==> config.mk <==
export PLATFORM = asap7
export DESIGN_NAME = mu_error_gen
export DESIGN_NICKNAME = d
export VERILOG_FILES = /design/src/rtl/mu_error_gen.sv
export SDC_FILE = /design/constraint.sdc
export NUM_CORES = 1
export LEC_CHECK = 0
export BUFFER_PORTS_ARGS = -buffer_cell BUFx2_ASAP7_75t_R
export CAP_MARGIN = 20
export CORE_UTILIZATION = 50
export CORNER = TC
export CTS_CLUSTER_SIZE = 24
export DETAILED_ROUTE_END_ITERATION = 12
export PLACE_DENSITY = 0.83
export SYNTH_ARGS = -nofsm -noshare
export SYNTH_HDL_FRONTEND = slang
export SYNTH_SLANG_ARGS = --single-unit
export TNS_END_PERCENT = 30
==> constraint.sdc <==
# times in ps, capacitances in fF
create_clock -name clk -period 800 [get_ports clk]
set_input_delay 80 -clock clk [delete_from_list [all_inputs] [get_ports clk]]
set_output_delay 80 -clock clk [all_outputs]
set_load 0.5 [all_outputs]
==> src/rtl/mu_error_gen.sv <==
// Error/step-size feeder for the adaptive filter's weight-update stage.
// Produces round(mu*(d-y)) two cycles after acceptance, with a warm-up/track mu schedule.
module mu_error_gen #(
    parameter int unsigned            WIDTH      = 16,
    parameter int unsigned            QP         = 12,
    parameter logic [WIDTH-1:0]       MU_FAST    = 16'h0200,
    parameter logic [WIDTH-1:0]       MU_SLOW    = 16'h0040,
    parameter int unsigned            WARMUP_LEN = 256,
    parameter int unsigned            CNT_W      = 16
) (
    input  logic             clk,
    input  logic             reset,
    input  logic             in_valid,
    input  logic [WIDTH-1:0] d_n,
    input  logic [WIDTH-1:0] y_n,
    input  logic [WIDTH-1:0] x_n_in,
    input  logic             adapt_en,
    input  logic             restart,
    output logic             out_valid,
    output logic [WIDTH-1:0] mu_error,
    output logic [WIDTH-1:0] x_n,
    output logic [WIDTH-1:0] error,
    output logic [1:0]       state
);

    typedef enum logic [1:0] {
        IDLE   = 2'b00,
        WARMUP = 2'b01,
        TRACK  = 2'b10,
        HOLD   = 2'b11
    } state_t;

    localparam logic [CNT_W-1:0] CNT_LAST = CNT_W'(WARMUP_LEN - 1);
    localparam logic [WIDTH-1:0] SAT_MAX  = {1'b0, {(WIDTH-1){1'b1}}};
    localparam logic [WIDTH-1:0] SAT_MIN  = {1'b1, {(WIDTH-1){1'b0}}};
    localparam logic [2*WIDTH-1:0] RND    = (2*WIDTH)'(1) << (QP - 1);

    state_t           cur, nxt, resume, resume_nxt;
    logic [CNT_W-1:0] cnt, cnt_nxt;
    logic [WIDTH-1:0] mu_sel;

    function automatic logic [WIDTH-1:0] mu_of(input state_t s);
        case (s)
            WARMUP:  return MU_FAST;
            TRACK:   return MU_SLOW;
            default: return '0;
        endcase
    endfunction

    assign state = cur;

    always_ff @(posedge clk or negedge reset) begin
        if (!reset) begin
            cur    <= IDLE;
            resume <= WARMUP;
            cnt    <= '0;
        end else begin
            cur    <= nxt;
            resume <= resume_nxt;
            cnt    <= cnt_nxt;
        end
    end

    // mu_sel is the step size applied to the sample accepted this cycle, so it
    // already reflects the freeze/resume decision taken on the same edge.
    always_comb begin
        nxt        = cur;
        resume_nxt = resume;
        cnt_nxt    = cnt;
        mu_sel     = mu_of(cur);
        if (restart) begin
            nxt        = IDLE;
            cnt_nxt    = '0;
            resume_nxt = WARMUP;
        end else if (in_valid) begin
            case (cur)
                IDLE: begin
                    if (adapt_en) nxt = WARMUP;
                end
                WARMUP: begin
                    if (!adapt_en) begin
                        mu_sel     = '0;
                        resume_nxt = WARMUP;
                        nxt        = HOLD;
                    end else if (cnt == CNT_LAST) begin
                        nxt     = TRACK;
                        cnt_nxt = '0;
                    end else begin
                        cnt_nxt = cnt + CNT_W'(1);
                    end
                end
                TRACK: begin
                    if (!adapt_en) begin
                        mu_sel     = '0;
                        resume_nxt = TRACK;
                        nxt        = HOLD;
                    end
                end
                HOLD: begin
                    if (adapt_en) begin
                        nxt    = resume;
                        mu_sel = mu_of(resume);
                    end
                end
                default: nxt = IDLE;
            endcase
        end
    end

    logic [WIDTH:0]          diff;
    logic [WIDTH-1:0]        e_sat;
    logic signed [WIDTH-1:0] e1, mu1;
    logic [WIDTH-1:0]        x1;
    logic                    v1;

    assign diff  = {d_n[WIDTH-1], d_n} - {y_n[WIDTH-1], y_n};
    assign e_sat = (diff[WIDTH] != diff[WIDTH-1]) ? (diff[WIDTH] ? SAT_MIN : SAT_MAX)
                                                 : diff[WIDTH-1:0];

    always_ff @(posedge clk or negedge reset) begin
        if (!reset) begin
            e1  <= '0;
            mu1 <= '0;
            x1  <= '0;
            v1  <= 1'b0;
        end else begin
            e1  <= e_sat;
            mu1 <= mu_sel;
            x1  <= x_n_in;
            v1  <= in_valid;
        end
    end

    logic signed [2*WIDTH-1:0]   prod;
    logic [2*WIDTH-1:0]          prod_r;
    logic [WIDTH-QP:0]           upper;
    logic [WIDTH-1:0]            scaled;
    logic                        rnd_unused;

    assign prod       = e1 * mu1;
    assign prod_r     = prod + RND;
    assign upper      = prod_r[2*WIDTH-1:QP+WIDTH-1];
    assign rnd_unused = ^prod_r[QP-1:0];
    assign scaled     = ((upper == '0) || (upper == '1)) ? prod_r[QP +: WIDTH]
                      : (prod_r[2*WIDTH-1] ? SAT_MIN : SAT_MAX);

    // Downstream accumulates every clock, so mu_error must be zero on idle cycles.
    always_ff @(posedge clk or negedge reset) begin
        if (!reset) begin
            out_valid <= 1'b0;
            mu_error  <= '0;
            x_n       <= '0;
            error     <= '0;
        end else begin
            out_valid <= v1;
            mu_error  <= v1 ? scaled : '0;
            if (v1) begin
                x_n   <= x1;
                error <= e1;
            end
        end
    end

endmodule

==> asap7_excerpts/config.mk <==
# Excerpt of asap7/config.mk
# The design's config.mk overrides what is set with ?=.
export DONT_USE_CELLS          = *x1p*_ASAP7* *xp*_ASAP7*
export DONT_USE_CELLS          += SDF* ICG*
export PLACE_DENSITY ?= 0.60
export MIN_ROUTING_LAYER       ?= M2
export MIN_CLK_ROUTING_LAYER   ?= M4
export MAX_ROUTING_LAYER       ?= M7
==> asap7_excerpts/tech.lef <==
# Excerpt of asap7/lef/asap7_tech_1x_201209.lef
LAYER M2
  TYPE ROUTING ;
  DIRECTION HORIZONTAL ;
  WIDTH 0.018 ;
  PITCH 0.045 0.036 ;
END M2
LAYER M3
  TYPE ROUTING ;
  DIRECTION VERTICAL ;
  PITCH 0.036 ;
  WIDTH 0.018 ;
END M3
LAYER M4
  TYPE ROUTING ;
  DIRECTION HORIZONTAL ;
  PITCH 0.048 ;
  WIDTH 0.024 ;
END M4
LAYER M5
  TYPE ROUTING ;
  DIRECTION VERTICAL ;
  PITCH 0.048 ;
  WIDTH 0.024 ;
END M5
LAYER M6
  TYPE ROUTING ;
  DIRECTION HORIZONTAL ;
  PITCH 0.064 ;
  WIDTH 0.032 ;
END M6
LAYER M7
  TYPE ROUTING ;
  DIRECTION VERTICAL ;
  PITCH 0.064 ;
  WIDTH 0.032 ;
  TYPE ROUTING ;
  DIRECTION VERTICAL ;
END M7
# Excerpt of asap7/lef/asap7sc7p5t_28_R_1x_220121a.lef
SITE asap7sc7p5t
  CLASS CORE ;
  SIZE 0.054 BY 0.270 ;
END asap7sc7p5t
==> asap7_excerpts/setRC.tcl <==
# Excerpt of asap7/setRC.tcl
# kohm/um and fF/um, for estimates until the routed wires are extracted.
set_layer_rc -layer M2 -resistance 4.62311E-02 -capacitance 1.84542E-01
set_layer_rc -layer M3 -resistance 3.63251E-02 -capacitance 1.53955E-01
set_layer_rc -layer M4 -resistance 2.03083E-02 -capacitance 1.89434E-01
set_layer_rc -layer M5 -resistance 1.93005E-02 -capacitance 1.71593E-01
set_layer_rc -layer M6 -resistance 1.18619E-02 -capacitance 1.76146E-01
set_layer_rc -layer M7 -resistance 1.25311E-02 -capacitance 1.47030E-01
set_wire_rc -signal -resistance 3.23151E-02 -capacitance 1.73323E-01
set_wire_rc -clock -resistance 5.13971E-02 -capacitance 1.44549E-01
==> asap7_excerpts/cells.lib <==
/* Parts of the Liberty data used for synthesis and timing (excerpt, values as in the source).
   Cells: for some kinds of gate, the type with the most total area after synthesis. Some cells of
   the worst setup path after synthesis are included. Delay tables are given for some arcs of that
   path. Where several tables fit an arc's edges, the slowest sets its delay; tables that set no
   delay on this path are left out. Further tables are examples, with their first few index points
   only. Units and nominal conditions, the same in each file, are given once. Everything else is
   left out. */
/* asap7/lib/NLDM/asap7sc7p5t_AO_RVT_TT_nldm_211120.lib.gz */
library (asap7sc7p5t_AO_RVT_TT_nldm_211120) {
  delay_model : table_lookup;
  capacitive_load_unit (1,ff);
  leakage_power_unit : "1pW";
  time_unit : "1ps";
  voltage_unit : "1V";
  nom_temperature : 25;
  nom_voltage : 0.7;
  operating_conditions (PVT_0P7V_25C) {
    process : 1;
    temperature : 25;
    voltage : 0.7;
  }
  lu_table_template (delay_template_7x7_x1) {
    variable_1 : input_net_transition;
    variable_2 : total_output_net_capacitance;
  }
  cell (AO221x1_ASAP7_75t_R) {
    area : 0.1458;
    pin (Y) {
      direction : output;
      function : "(A1 * A2) + (B1 * B2) + (C)";
      timing () {
        related_pin : "B1";
        timing_sense : positive_unate;
        timing_type : combinational;
        when : "(A1 * !A2 * B2 * !C)";
        cell_fall (delay_template_7x7_x1) {
          index_1 ("5, 10, 20, 40, 80, 160, 320");
          index_2 ("0.72, 1.44, 2.88, 5.76, 11.52, 23.04, 46.08");
          values ( \
            "26.8855, 30.4785, 36.3988, 46.6858, 65.8025, 103.277, 177.973", \
            "28.1389, 31.7204, 37.649, 47.9072, 67.0472, 104.522, 179.218", \
            "30.8034, 34.3809, 40.309, 50.6063, 69.7396, 107.217, 181.914", \
            "36.5942, 40.2273, 46.1038, 56.44, 75.547, 113.018, 187.709", \
            "44.5394, 48.2305, 54.4412, 64.9621, 84.3403, 121.848, 196.551", \
            "55.5984, 59.5933, 65.8996, 76.4503, 95.9521, 133.813, 208.627", \
            "70.2186, 74.693, 81.4212, 92.3524, 111.792, 149.34, 224.652" \
          );
        }
      }
    }
    pin (A1) {
      direction : input;
      capacitance : 0.47191;
    }
    pin (A2) {
      direction : input;
      capacitance : 0.437606;
    }
    pin (B1) {
      direction : input;
      capacitance : 0.517836;
    }
    pin (B2) {
      direction : input;
      capacitance : 0.484954;
    }
    pin (C) {
      direction : input;
      capacitance : 0.481658;
    }
  }
}
/* asap7/lib/NLDM/asap7sc7p5t_INVBUF_RVT_TT_nldm_220122.lib.gz */
library (asap7sc7p5t_INVBUF_RVT_TT_nldm_211120) {
  lu_table_template (delay_template_7x7_x1) {
    variable_1 : input_net_transition;
    variable_2 : total_output_net_capacitance;
  }
  cell (INVx1_ASAP7_75t_R) {
    area : 0.04374;
    pin (Y) {
      direction : output;
      function : "!A";
      timing () {
        related_pin : "A";
        timing_sense : negative_unate;
        timing_type : combinational;
        cell_rise (delay_template_7x7_x1) {
          index_1 ("5, 10, 20, 40, 80, 160, 320");
          index_2 ("0.72, 1.44, 2.88, 5.76, 11.52, 23.04, 46.08");
          values ( \
            "6.90715, 9.84125, 15.5755, 26.9756, 49.6911, 95.0852, 185.841", \
            "8.69936, 11.6159, 17.3129, 28.738, 51.4415, 96.774, 187.526", \
            "11.5932, 15.2686, 21.1646, 32.4575, 55.0418, 100.506, 191.151", \
            "15.6899, 20.6986, 28.2361, 39.9619, 62.513, 107.798, 198.791", \
            "21.0838, 28.1233, 38.7407, 54.3196, 77.9532, 123.03, 213.516", \
            "28.5652, 38.3047, 53.061, 74.7708, 106.1, 154.007, 243.749", \
            "38.8422, 52.0426, 72.259, 102.852, 146.785, 210.057, 305.864" \
          );
        }
      }
    }
    pin (A) {
      direction : input;
      capacitance : 0.619928;
    }
  }
}
/* asap7/lib/NLDM/asap7sc7p5t_SEQ_RVT_TT_nldm_220123.lib */
library (asap7sc7p5t_SEQ_RVT_TT_nldm_220123) {
  power_lut_template (passive_power_template_7x1) {
    variable_1 : input_transition_time;
  }
  cell (DFFASRHQNx1_ASAP7_75t_R) {
    area : 0.37908;
    leakage_power () {
      value : 288.555;
    }
    pin (QN) {
      direction : output;
      function : "IQN";
    }
    pin (CLK) {
      direction : input;
      capacitance : 0.462899;
      internal_power () {
        when : "(!D * !RESETN * !SETN * !QN)";
        rise_power (passive_power_template_7x1) {
          index_1 ("5, 10");
          values ( \
            "0.267014, 0.264108" \
          );
        }
      }
    }
    pin (D) {
      direction : input;
      capacitance : 0.561679;
    }
    pin (RESETN) {
      direction : input;
      capacitance : 0.73979;
    }
    pin (SETN) {
      direction : input;
      capacitance : 1.07945;
    }
    ff (IQN,IQNN) {
      clear : "!SETN";
      clocked_on : "CLK";
      next_state : "!D";
      preset : "!RESETN";
    }
  }
}
/* asap7/lib/NLDM/asap7sc7p5t_SIMPLE_RVT_TT_nldm_211120.lib.gz */
library (asap7sc7p5t_SIMPLE_RVT_TT_nldm_211120) {
  lu_table_template (delay_template_7x7_x1) {
    variable_1 : input_net_transition;
    variable_2 : total_output_net_capacitance;
  }
  power_lut_template (power_template_7x7_x1) {
    variable_1 : input_transition_time;
    variable_2 : total_output_net_capacitance;
  }
  cell (NAND2x1_ASAP7_75t_R) {
    area : 0.08748;
    leakage_power () {
      value : 91.2355;
    }
    pin (Y) {
      direction : output;
      function : "(!A) + (!B)";
      timing () {
        related_pin : "A";
        timing_sense : negative_unate;
        timing_type : combinational;
        cell_fall (delay_template_7x7_x1) {
          index_1 ("5, 10, 20, 40, 80, 160, 320");
          index_2 ("0.72, 1.44, 2.88, 5.76, 11.52, 23.04, 46.08");
          values ( \
            "7.47976, 9.5856, 13.7298, 21.9732, 38.4309, 71.3278, 137.124", \
            "8.81233, 10.9406, 15.108, 23.3538, 39.8414, 72.7334, 138.525", \
            "10.6367, 13.1409, 17.5877, 25.8649, 42.3261, 75.2554, 141.041", \
            "13.2224, 16.3091, 21.5071, 30.6774, 47.2905, 80.2345, 145.816", \
            "16.2852, 20.5129, 27.1652, 38.1793, 56.6533, 89.7456, 155.222", \
            "19.0939, 25.0875, 34.4201, 48.9438, 71.4605, 108.493, 174.931", \
            "19.7212, 28.5903, 42.0332, 62.3251, 92.2146, 137.981, 212.166" \
          );
        }
      }
      internal_power () {
        related_pin : "B";
        rise_power (power_template_7x7_x1) {
          index_1 ("5, 10, 20");
          index_2 ("0.72, 1.44, 2.88");
          values ( \
            "0.193895, 0.201608, 0.207855", \
            "0.186267, 0.19231, 0.1993", \
            "0.178721, 0.183319, 0.190284" \
          );
        }
      }
    }
    pin (A) {
      direction : input;
      capacitance : 0.990183;
    }
    pin (B) {
      direction : input;
      capacitance : 0.990331;
    }
  }
  cell (XNOR2x2_ASAP7_75t_R) {
    area : 0.16038;
    leakage_power () {
      value : 236.537;
    }
    pin (Y) {
      direction : output;
      function : "(A * B) + (!A * !B)";
    }
    pin (A) {
      direction : input;
      capacitance : 0.972655;
    }
    pin (B) {
      direction : input;
      capacitance : 0.940348;
    }
  }
}
-- Yosys cells after proc, flatten, opt, wreduce, memory -nomap -nowiden
Index checks and enable logic that the tools add are counted.
- latch bits: 0
- input bits: 53
- register bits after elaboration: 118
- memories kept: 0
- RAM bits: 0
- ROM bits: 0
- logic and storage cells: 69
- output and inout port bits: 51
- reduce and logical (&&, ||, !) cells: 11
- magnitude comparators: 0
- equal/unequal tests: 13
- divide/modulo/power cells: 0
- $mul: 1
- mux-type cells: 30
- bitwise logic cells: 0
- add/sub/neg operators: 3
- shift operators: 0
- operators by type and width (kind ; count):
    2-to-1 mux 16 bit ; 14
    case mux 10 bit (2 select lines) ; 2
    adder 32 x 12 -> 32 bit (second input constant) ; 1
    multiplier 16 x 16 -> 32 bit ; 1
    case mux 16 bit (2 select lines) ; 1
    2-to-1 mux 2 bit ; 11
    subtractor 16 x 16 -> 17 bit ; 1
    adder 16 x 1 -> 16 bit (second input constant) ; 1
    == test 16 x 8 -> 1 bit (second input constant) ; 1
    != test 3 bit (second input constant) ; 4
    case mux 2 bit (4 select lines) ; 1
    == test 2 bit (second input constant) ; 3
    nonzero test 2 bit ; 3
    == test 5 bit (second input constant) ; 1
    zero test 5 bit ; 1
    AND reduction 5 bit ; 1
    == test 2 x 1 -> 1 bit (second input constant) ; 2
    != test 4 bit (second input constant) ; 1
    case mux 2 bit (2 select lines) ; 1
    AND reduction 4 bit ; 1
    AND reduction 3 bit ; 1
    nonzero test 3 bit ; 1
    zero test 2 bit ; 1
    OR reduction 2 bit ; 1
    other kinds (2) ; 2

-- Longest topological paths before layout
- word-level depth: 6
- gate-level depth with buffers: 19
- depth with buffers taken out: 18

-- Worst setup path before layout
Ideal clock, no wire load.
- kind: input to register
- start point: input d_n[0]
- end point: register e1[14]
- data required time: 780.7 ps
- arrival: 598.4 ps
- setup slack: 182.3 ps
- setup time: 19.3 ps
- buffers on the path: 1
- stages: 19
- cell sequence: INVx1 -> NAND2x1 -> FAx1 -> INVx1 -> MAJx2 -> AO221x1 -> AO31x2 -> OA211x2 -> AO221x1 -> MAJx2 -> MAJx2 -> MAJx2 -> MAJx2 -> FAx1 -> INVx1 -> FAx1 -> NOR2x1 -> BUFx2 -> AO21x1
- longest elaborated chain between the ends: 3
- elaborated cells between the ends (all ways): 4
- classes of those cells: add/sub: 1; eq/ne: 1; mux: 2
- RTL lines (what ; RTL line ; RTL):
    from (decl) ; 14 ; input logic [WIDTH-1:0] d_n,
    subtractor 16 x 16 -> 17 bit (*) ; 116 ; assign diff = {d_n[WIDTH-1], d_n} - {y_n[WIDTH-1], y_n};
    2-to-1 mux 16 bit or != test 1 bit (tied branches) ; 117 ; assign e_sat = (diff[WIDTH] != diff[WIDTH-1]) ? (diff[WIDTH] ? SAT_MIN : SAT_MAX)
    2-to-1 mux 16 bit (*) ; 117 ;
    net e_sat[14] ; 111 ; logic [WIDTH-1:0] e_sat;
    to (signal assigned) ; 127 ; e1 <= e_sat;
    to (decl) ; 112 ; logic signed [WIDTH-1:0] e1, mu1;
Mark *: on every way through the listed nets, which the timed path passes. The rest lies on a longest branch.
A chain may end at the register's enable or synchronous reset.

-- Worst setup path after layout
- start point: register mu1[9]
- end point: register mu_error[12]
- longest elaborated chain between the ends: 6
- elaborated cells between the ends (all ways): 8
- classes of those cells: add/sub: 1; mul: 1; eq/ne: 1; mux: 3; reduce/logical: 2
- RTL lines (what ; RTL line ; RTL):
    from (decl) ; 112 ;
    from (signal assigned) ; 128 ; mu1 <= mu_sel;
    multiplier 16 x 16 -> 32 bit (*) ; 140 ; assign prod = e1 * mu1;
    adder 32 x 12 -> 32 bit (*) ; 141 ; assign prod_r = prod + RND;
    == test 5 bit or zero test 5 bit (tied branches) ; 144 ; assign scaled = ((upper == '0) || (upper == '1)) ? prod_r[QP +: WIDTH]
    logical OR 1 bit ; 144 ;
    2-to-1 mux 16 bit (*) ; 144 ;
    2-to-1 mux 16 bit (*) ; 156 ; mu_error <= v1 ? scaled : '0;
    to (signal assigned) ; 156 ;
    to (decl) ; 20 ; output logic [WIDTH-1:0] mu_error,
Every way passes the cells marked *; elsewhere a longest branch is shown, timed or not.

-- The excerpt's cells in the synthesized netlist
- cells by type (cell ; count ; area of all instances (µm²)):
    DFFASRHQNx1 ; 102 ; 38.666
    NAND2x1 ; 64 ; 5.599
    XNOR2x2 ; 34 ; 5.453
    INVx1 ; 108 ; 4.724
    AO221x1 ; 6 ; 0.875
    types not in the excerpt (40) ; 442 ; 47.137
    all cells ; 756 ; 102.454

-- Cell delays on the worst setup path before layout
Ideal clock, no wire load.
- kind: input to register
- arrival at the input port: 80.0 ps
- arcs (cell ; timing arc ; edges ; input transition (ps) ; load (fF) ; cell delay (ps)):
    INVx1 ; A -> Y ; fall -> rise ; 0.0 ; 0.99 ; 6.2
    NAND2x1 ; A -> Y ; rise -> fall ; 10.2 ; 1.49 ; 11.1
    FAx1 ; CI -> CON ; fall -> rise ; 12.8 ; 2.11 ; 32.1
    INVx1 ; A -> Y ; rise -> fall ; 56.2 ; 0.60 ; 14.0
    MAJx2 ; A -> Y ; fall -> fall ; 16.0 ; 1.44 ; 29.2
    AO221x1 ; B2 -> Y ; fall -> fall ; 12.3 ; 2.06 ; 35.5
    AO31x2 ; A1 -> Y ; fall -> fall ; 21.1 ; 1.60 ; 22.5
    OA211x2 ; A1 -> Y ; fall -> fall ; 9.8 ; 0.52 ; 30.3
    AO221x1 ; B1 -> Y ; fall -> fall ; 12.4 ; 1.93 ; 34.4
    MAJx2 ; C -> Y ; fall -> fall ; 20.2 ; 0.96 ; 30.5
    MAJx2 ; C -> Y ; fall -> fall ; 10.6 ; 1.93 ; 30.1
    MAJx2 ; C -> Y ; fall -> fall ; 13.9 ; 0.96 ; 28.7
    MAJx2 ; C -> Y ; fall -> fall ; 10.6 ; 1.49 ; 29.0
    FAx1 ; CI -> CON ; fall -> rise ; 12.5 ; 0.62 ; 20.0
    INVx1 ; A -> Y ; rise -> fall ; 33.1 ; 2.08 ; 19.1
    FAx1 ; CI -> CON ; fall -> rise ; 21.5 ; 2.15 ; 35.1
    FAx1 ; CON -> SN ; rise -> fall ; 57.2 ; 1.63 ; 27.6
    NOR2x1 ; B -> Y ; fall -> rise ; 42.2 ; 2.79 ; 27.9
    BUFx2 ; A -> Y ; rise -> rise ; 35.2 ; 5.65 ; 35.6
    AO21x1 ; B -> Y ; rise -> rise ; 28.8 ; 0.56 ; 19.6
- arrival: 598.4 ps
- data required time: 780.7 ps
- setup slack: 182.3 ps

==> flow_metrics.tcl <==
set metrics [dict create \
    ys_ff_latch 102 \
    first_pass_iters 4 \
    drcViolationCount 0 \
    yosys_warnings 1 \
    min_path_type "primary input to flop" \
    synth.distinct_cells 45 \
    cts.path.max_buffers 2 \
    crit_fanout 25 \
    dpl.cell_count 1030 \
    required_ps 850 \
    insertion_delay_ps 69 \
    final.min_clock_period_ps 604 \
    via_per_inst 6.65 \
    hold_slack_ps 5.79 \
    finClkSkew_ps 6.09 \
    drive_above_1_share 0.344 \
    clk_pin_slew_ps 34 \
    mostFrequentLayoutCell "INVx1" \
    synth_area_um2 102 \
    antenna_left 0 \
    critPathKind "flop to flop" \
    cts_max_level 3 \
    finalCritPeriodShare 0.756 \
    status "finished, final reports clean" \
    crit_path_top_delay_cell "DFFASRHQNx1" \
    worstPathArrival_ps 654 \
    fin_setup_tns_ps 0 \
    num_antenna_cells 0 \
    fmax_mhz 1650 \
    n_fill_cell 1057 \
    totalWireLength_mm 1.70 \
    drt_iter0_markers 179 \
    core_area_um2 200 \
    tightestPinTransition_ps 213 \
    fin_nets 999 \
    path_common_cell "OA211x2" \
    gr-total-overflow 0 \
    rows 52 \
    layout_common_cells "107 x INVx1, 102 x DFFASRHQNx1, 102 x TIEHIx1, 102 x BUFx2, 64 x NAND2x1" \
    endpoint_kind "flop" \
    numCtsBuffers 9 \
    fin_util 0.582 \
    path_buf_inv 1 \
    maxCapViolations 0 \
    start_util 0.512 \
    synth_flop_cell "DFFASRHQNx1" \
    final-instance-count-excl-fill 1045 \
    synth_async_sr_flop_share 1.00 \
    via_count 6952 \
    tritoncts "done" \
    io-pin-count 104 \
    path_delay_family "flip-flops" \
    max_slew_margin 0.333 \
    setup_viol 0 \
    p_per_area_nw_per_um2 4450 \
    numClockSinks 102 \
    gp_congestion 0.565 \
    slew_violations 0 \
    grt_pass1_wl_mm 2.83 \
    port-buffer-count 103 \
    post_cts_resized 0 \
    postCtsSetupBuffers 0 \
    grt_pass1_vias 6320 \
    synth-seq-area-share 0.377 \
    clockRootBuffer "BUFx4" \
    die_area_um2 266 \
    wl_per_cell_um 1.63 \
    crit_chain "INVx1, OA211x2, AO21x1, FAx1, OR2x2, OR5x1, OA211x2, XOR2x2, AND2x4" \
    syn_to_final_growth_pct 13.7 \
    cp_slowest_stage_delay_ps 149 \
    peakVddDrop_v 0.00141 \
    worst_setup_path_start_kind "flop" \
    die_w_um 16.3 \
    hold_violations 0 \
    rsz0062_at_grt "false" \
    dpl.hpwl_mm 1.34 \
    p_leak_nw 79.1 \
    grt.total_usage 0.0792 \
    die_h_um 16.3 \
    netlist_instances 756 \
    grt_max_degree 57 \
    ctsHoldBuffers 0 \
    avgSynthCellArea_um2 0.136 \
]
## worst register-to-register path: stages (launching register included)
cell,delay [ps]
DFFASRHQNx1,149
INVx1,65
OA211x2,58
AO21x1,28
FAx1,108
OR2x2,46
OR5x1,47
OA211x2,34
XOR2x2,35
AND2x4,18
## metrics by stage
step | total power, mW | setup slack (ps) | cell area [um2]
6_report | 0.518 | 196 | 116
5_1_grt | 0.540 | 174 | 116
4_1_cts | 0.521 | 198 | 116
3_5_place_dp | 0.442 | 137 | 114
3_3_place_gp | 0.440 | 147 | 114
2_1_floorplan | 0.409 | 182 | 107
## cells in the mapped netlist, types with 19 or more instances
cell | count | area [um2]
INVx1 | 108 | 4.72
DFFASRHQNx1 | 102 | 38.7
NAND2x1 | 64 | 5.60
AO21x1 | 52 | 4.55
OA21x2 | 52 | 5.31
NOR2x1 | 41 | 3.59
XNOR2x2 | 34 | 5.45
OR3x1 | 31 | 2.71
BUFx2 | 30 | 2.19
AND2x2 | 27 | 2.36
OR2x2 | 24 | 2.10
AND3x1 | 22 | 1.92
XOR2x2 | 19 | 3.05
## state kept, by name (all words and copies together) (netlist names), 2 cells and up
| name | count |
|---|---|
| state | 2 |
| cnt | 16 |
| x_n | 16 |
| error | 16 |
| resume | 2 |
| x1 | 16 |
| mu_error | 14 |
| e1 | 16 |
| mu1 | 2 |
## per-layer routing
metal | vias up | wire length [um] | GRT usage
M2 | 3762 | 636 | 0.182
M1 | 2743 | - | -
M3 | 388 | 835 | 0.156
M7 | - | 0 | 0
M6 | 0 | 0 | 0
M4 | 59 | 179 | 0.0265
M5 | 0 | 49 | 0.0238
## kinds of logic after synthesis
family | count (synthesis) | share of synthesized area
and+or+nand+nor | 247 | 0.222
AOI/OAI and AO/OA | 180 | 0.198
buffers and inverters | 149 | 0.0805
DFF | 102 | 0.377
xor gates and xnor gates | 57 | 0.0898
adders and majority gates | 20 | 0.0320
other | 1 | 0.000427
## final timing paths
path	end	slack (ps)	startpoint	cells after the start
worst max register to register	mu_error[12]	196	mu1[9]	9
worst min register to register	x_n[4]	55	x1[4]	2
max in group asynchronous	mu_error[6]	633	reset	2
min in group asynchronous	cnt[12]	24	reset	1
worst min-delay path	x1[9]	6	x_n_in[9]	1
worst max-delay path	mu_error[12]	196	mu1[9]	9
## layout make-up
type                    count  area (um2)  share of cell area
inverters                 109        4.80              0.0412
flip-flops and latches    102        38.7               0.332
tie cells                 102        4.46              0.0383
clock buffers               9       0.919             0.00789
well taps                 104        3.03              0.0260
clock inverters             6        1.05             0.00901
multi-input cells         504        55.5               0.476
repair buffers            109        8.05              0.0691
## report_power, final
part | leakage, nW | switching [mW] | total [mW] | internal (mW)
logic | 59.6 | 0.121 | 0.250 | 0.129
registers | 17.6 | 0.0372 | 0.188 | 0.150
clock network | 1.92 | 0.0544 | 0.0802 | 0.0258
total | 79.1 | 0.212 | 0.518 | 0.306
No activity file was read; power rests on OpenSTA's default activity.
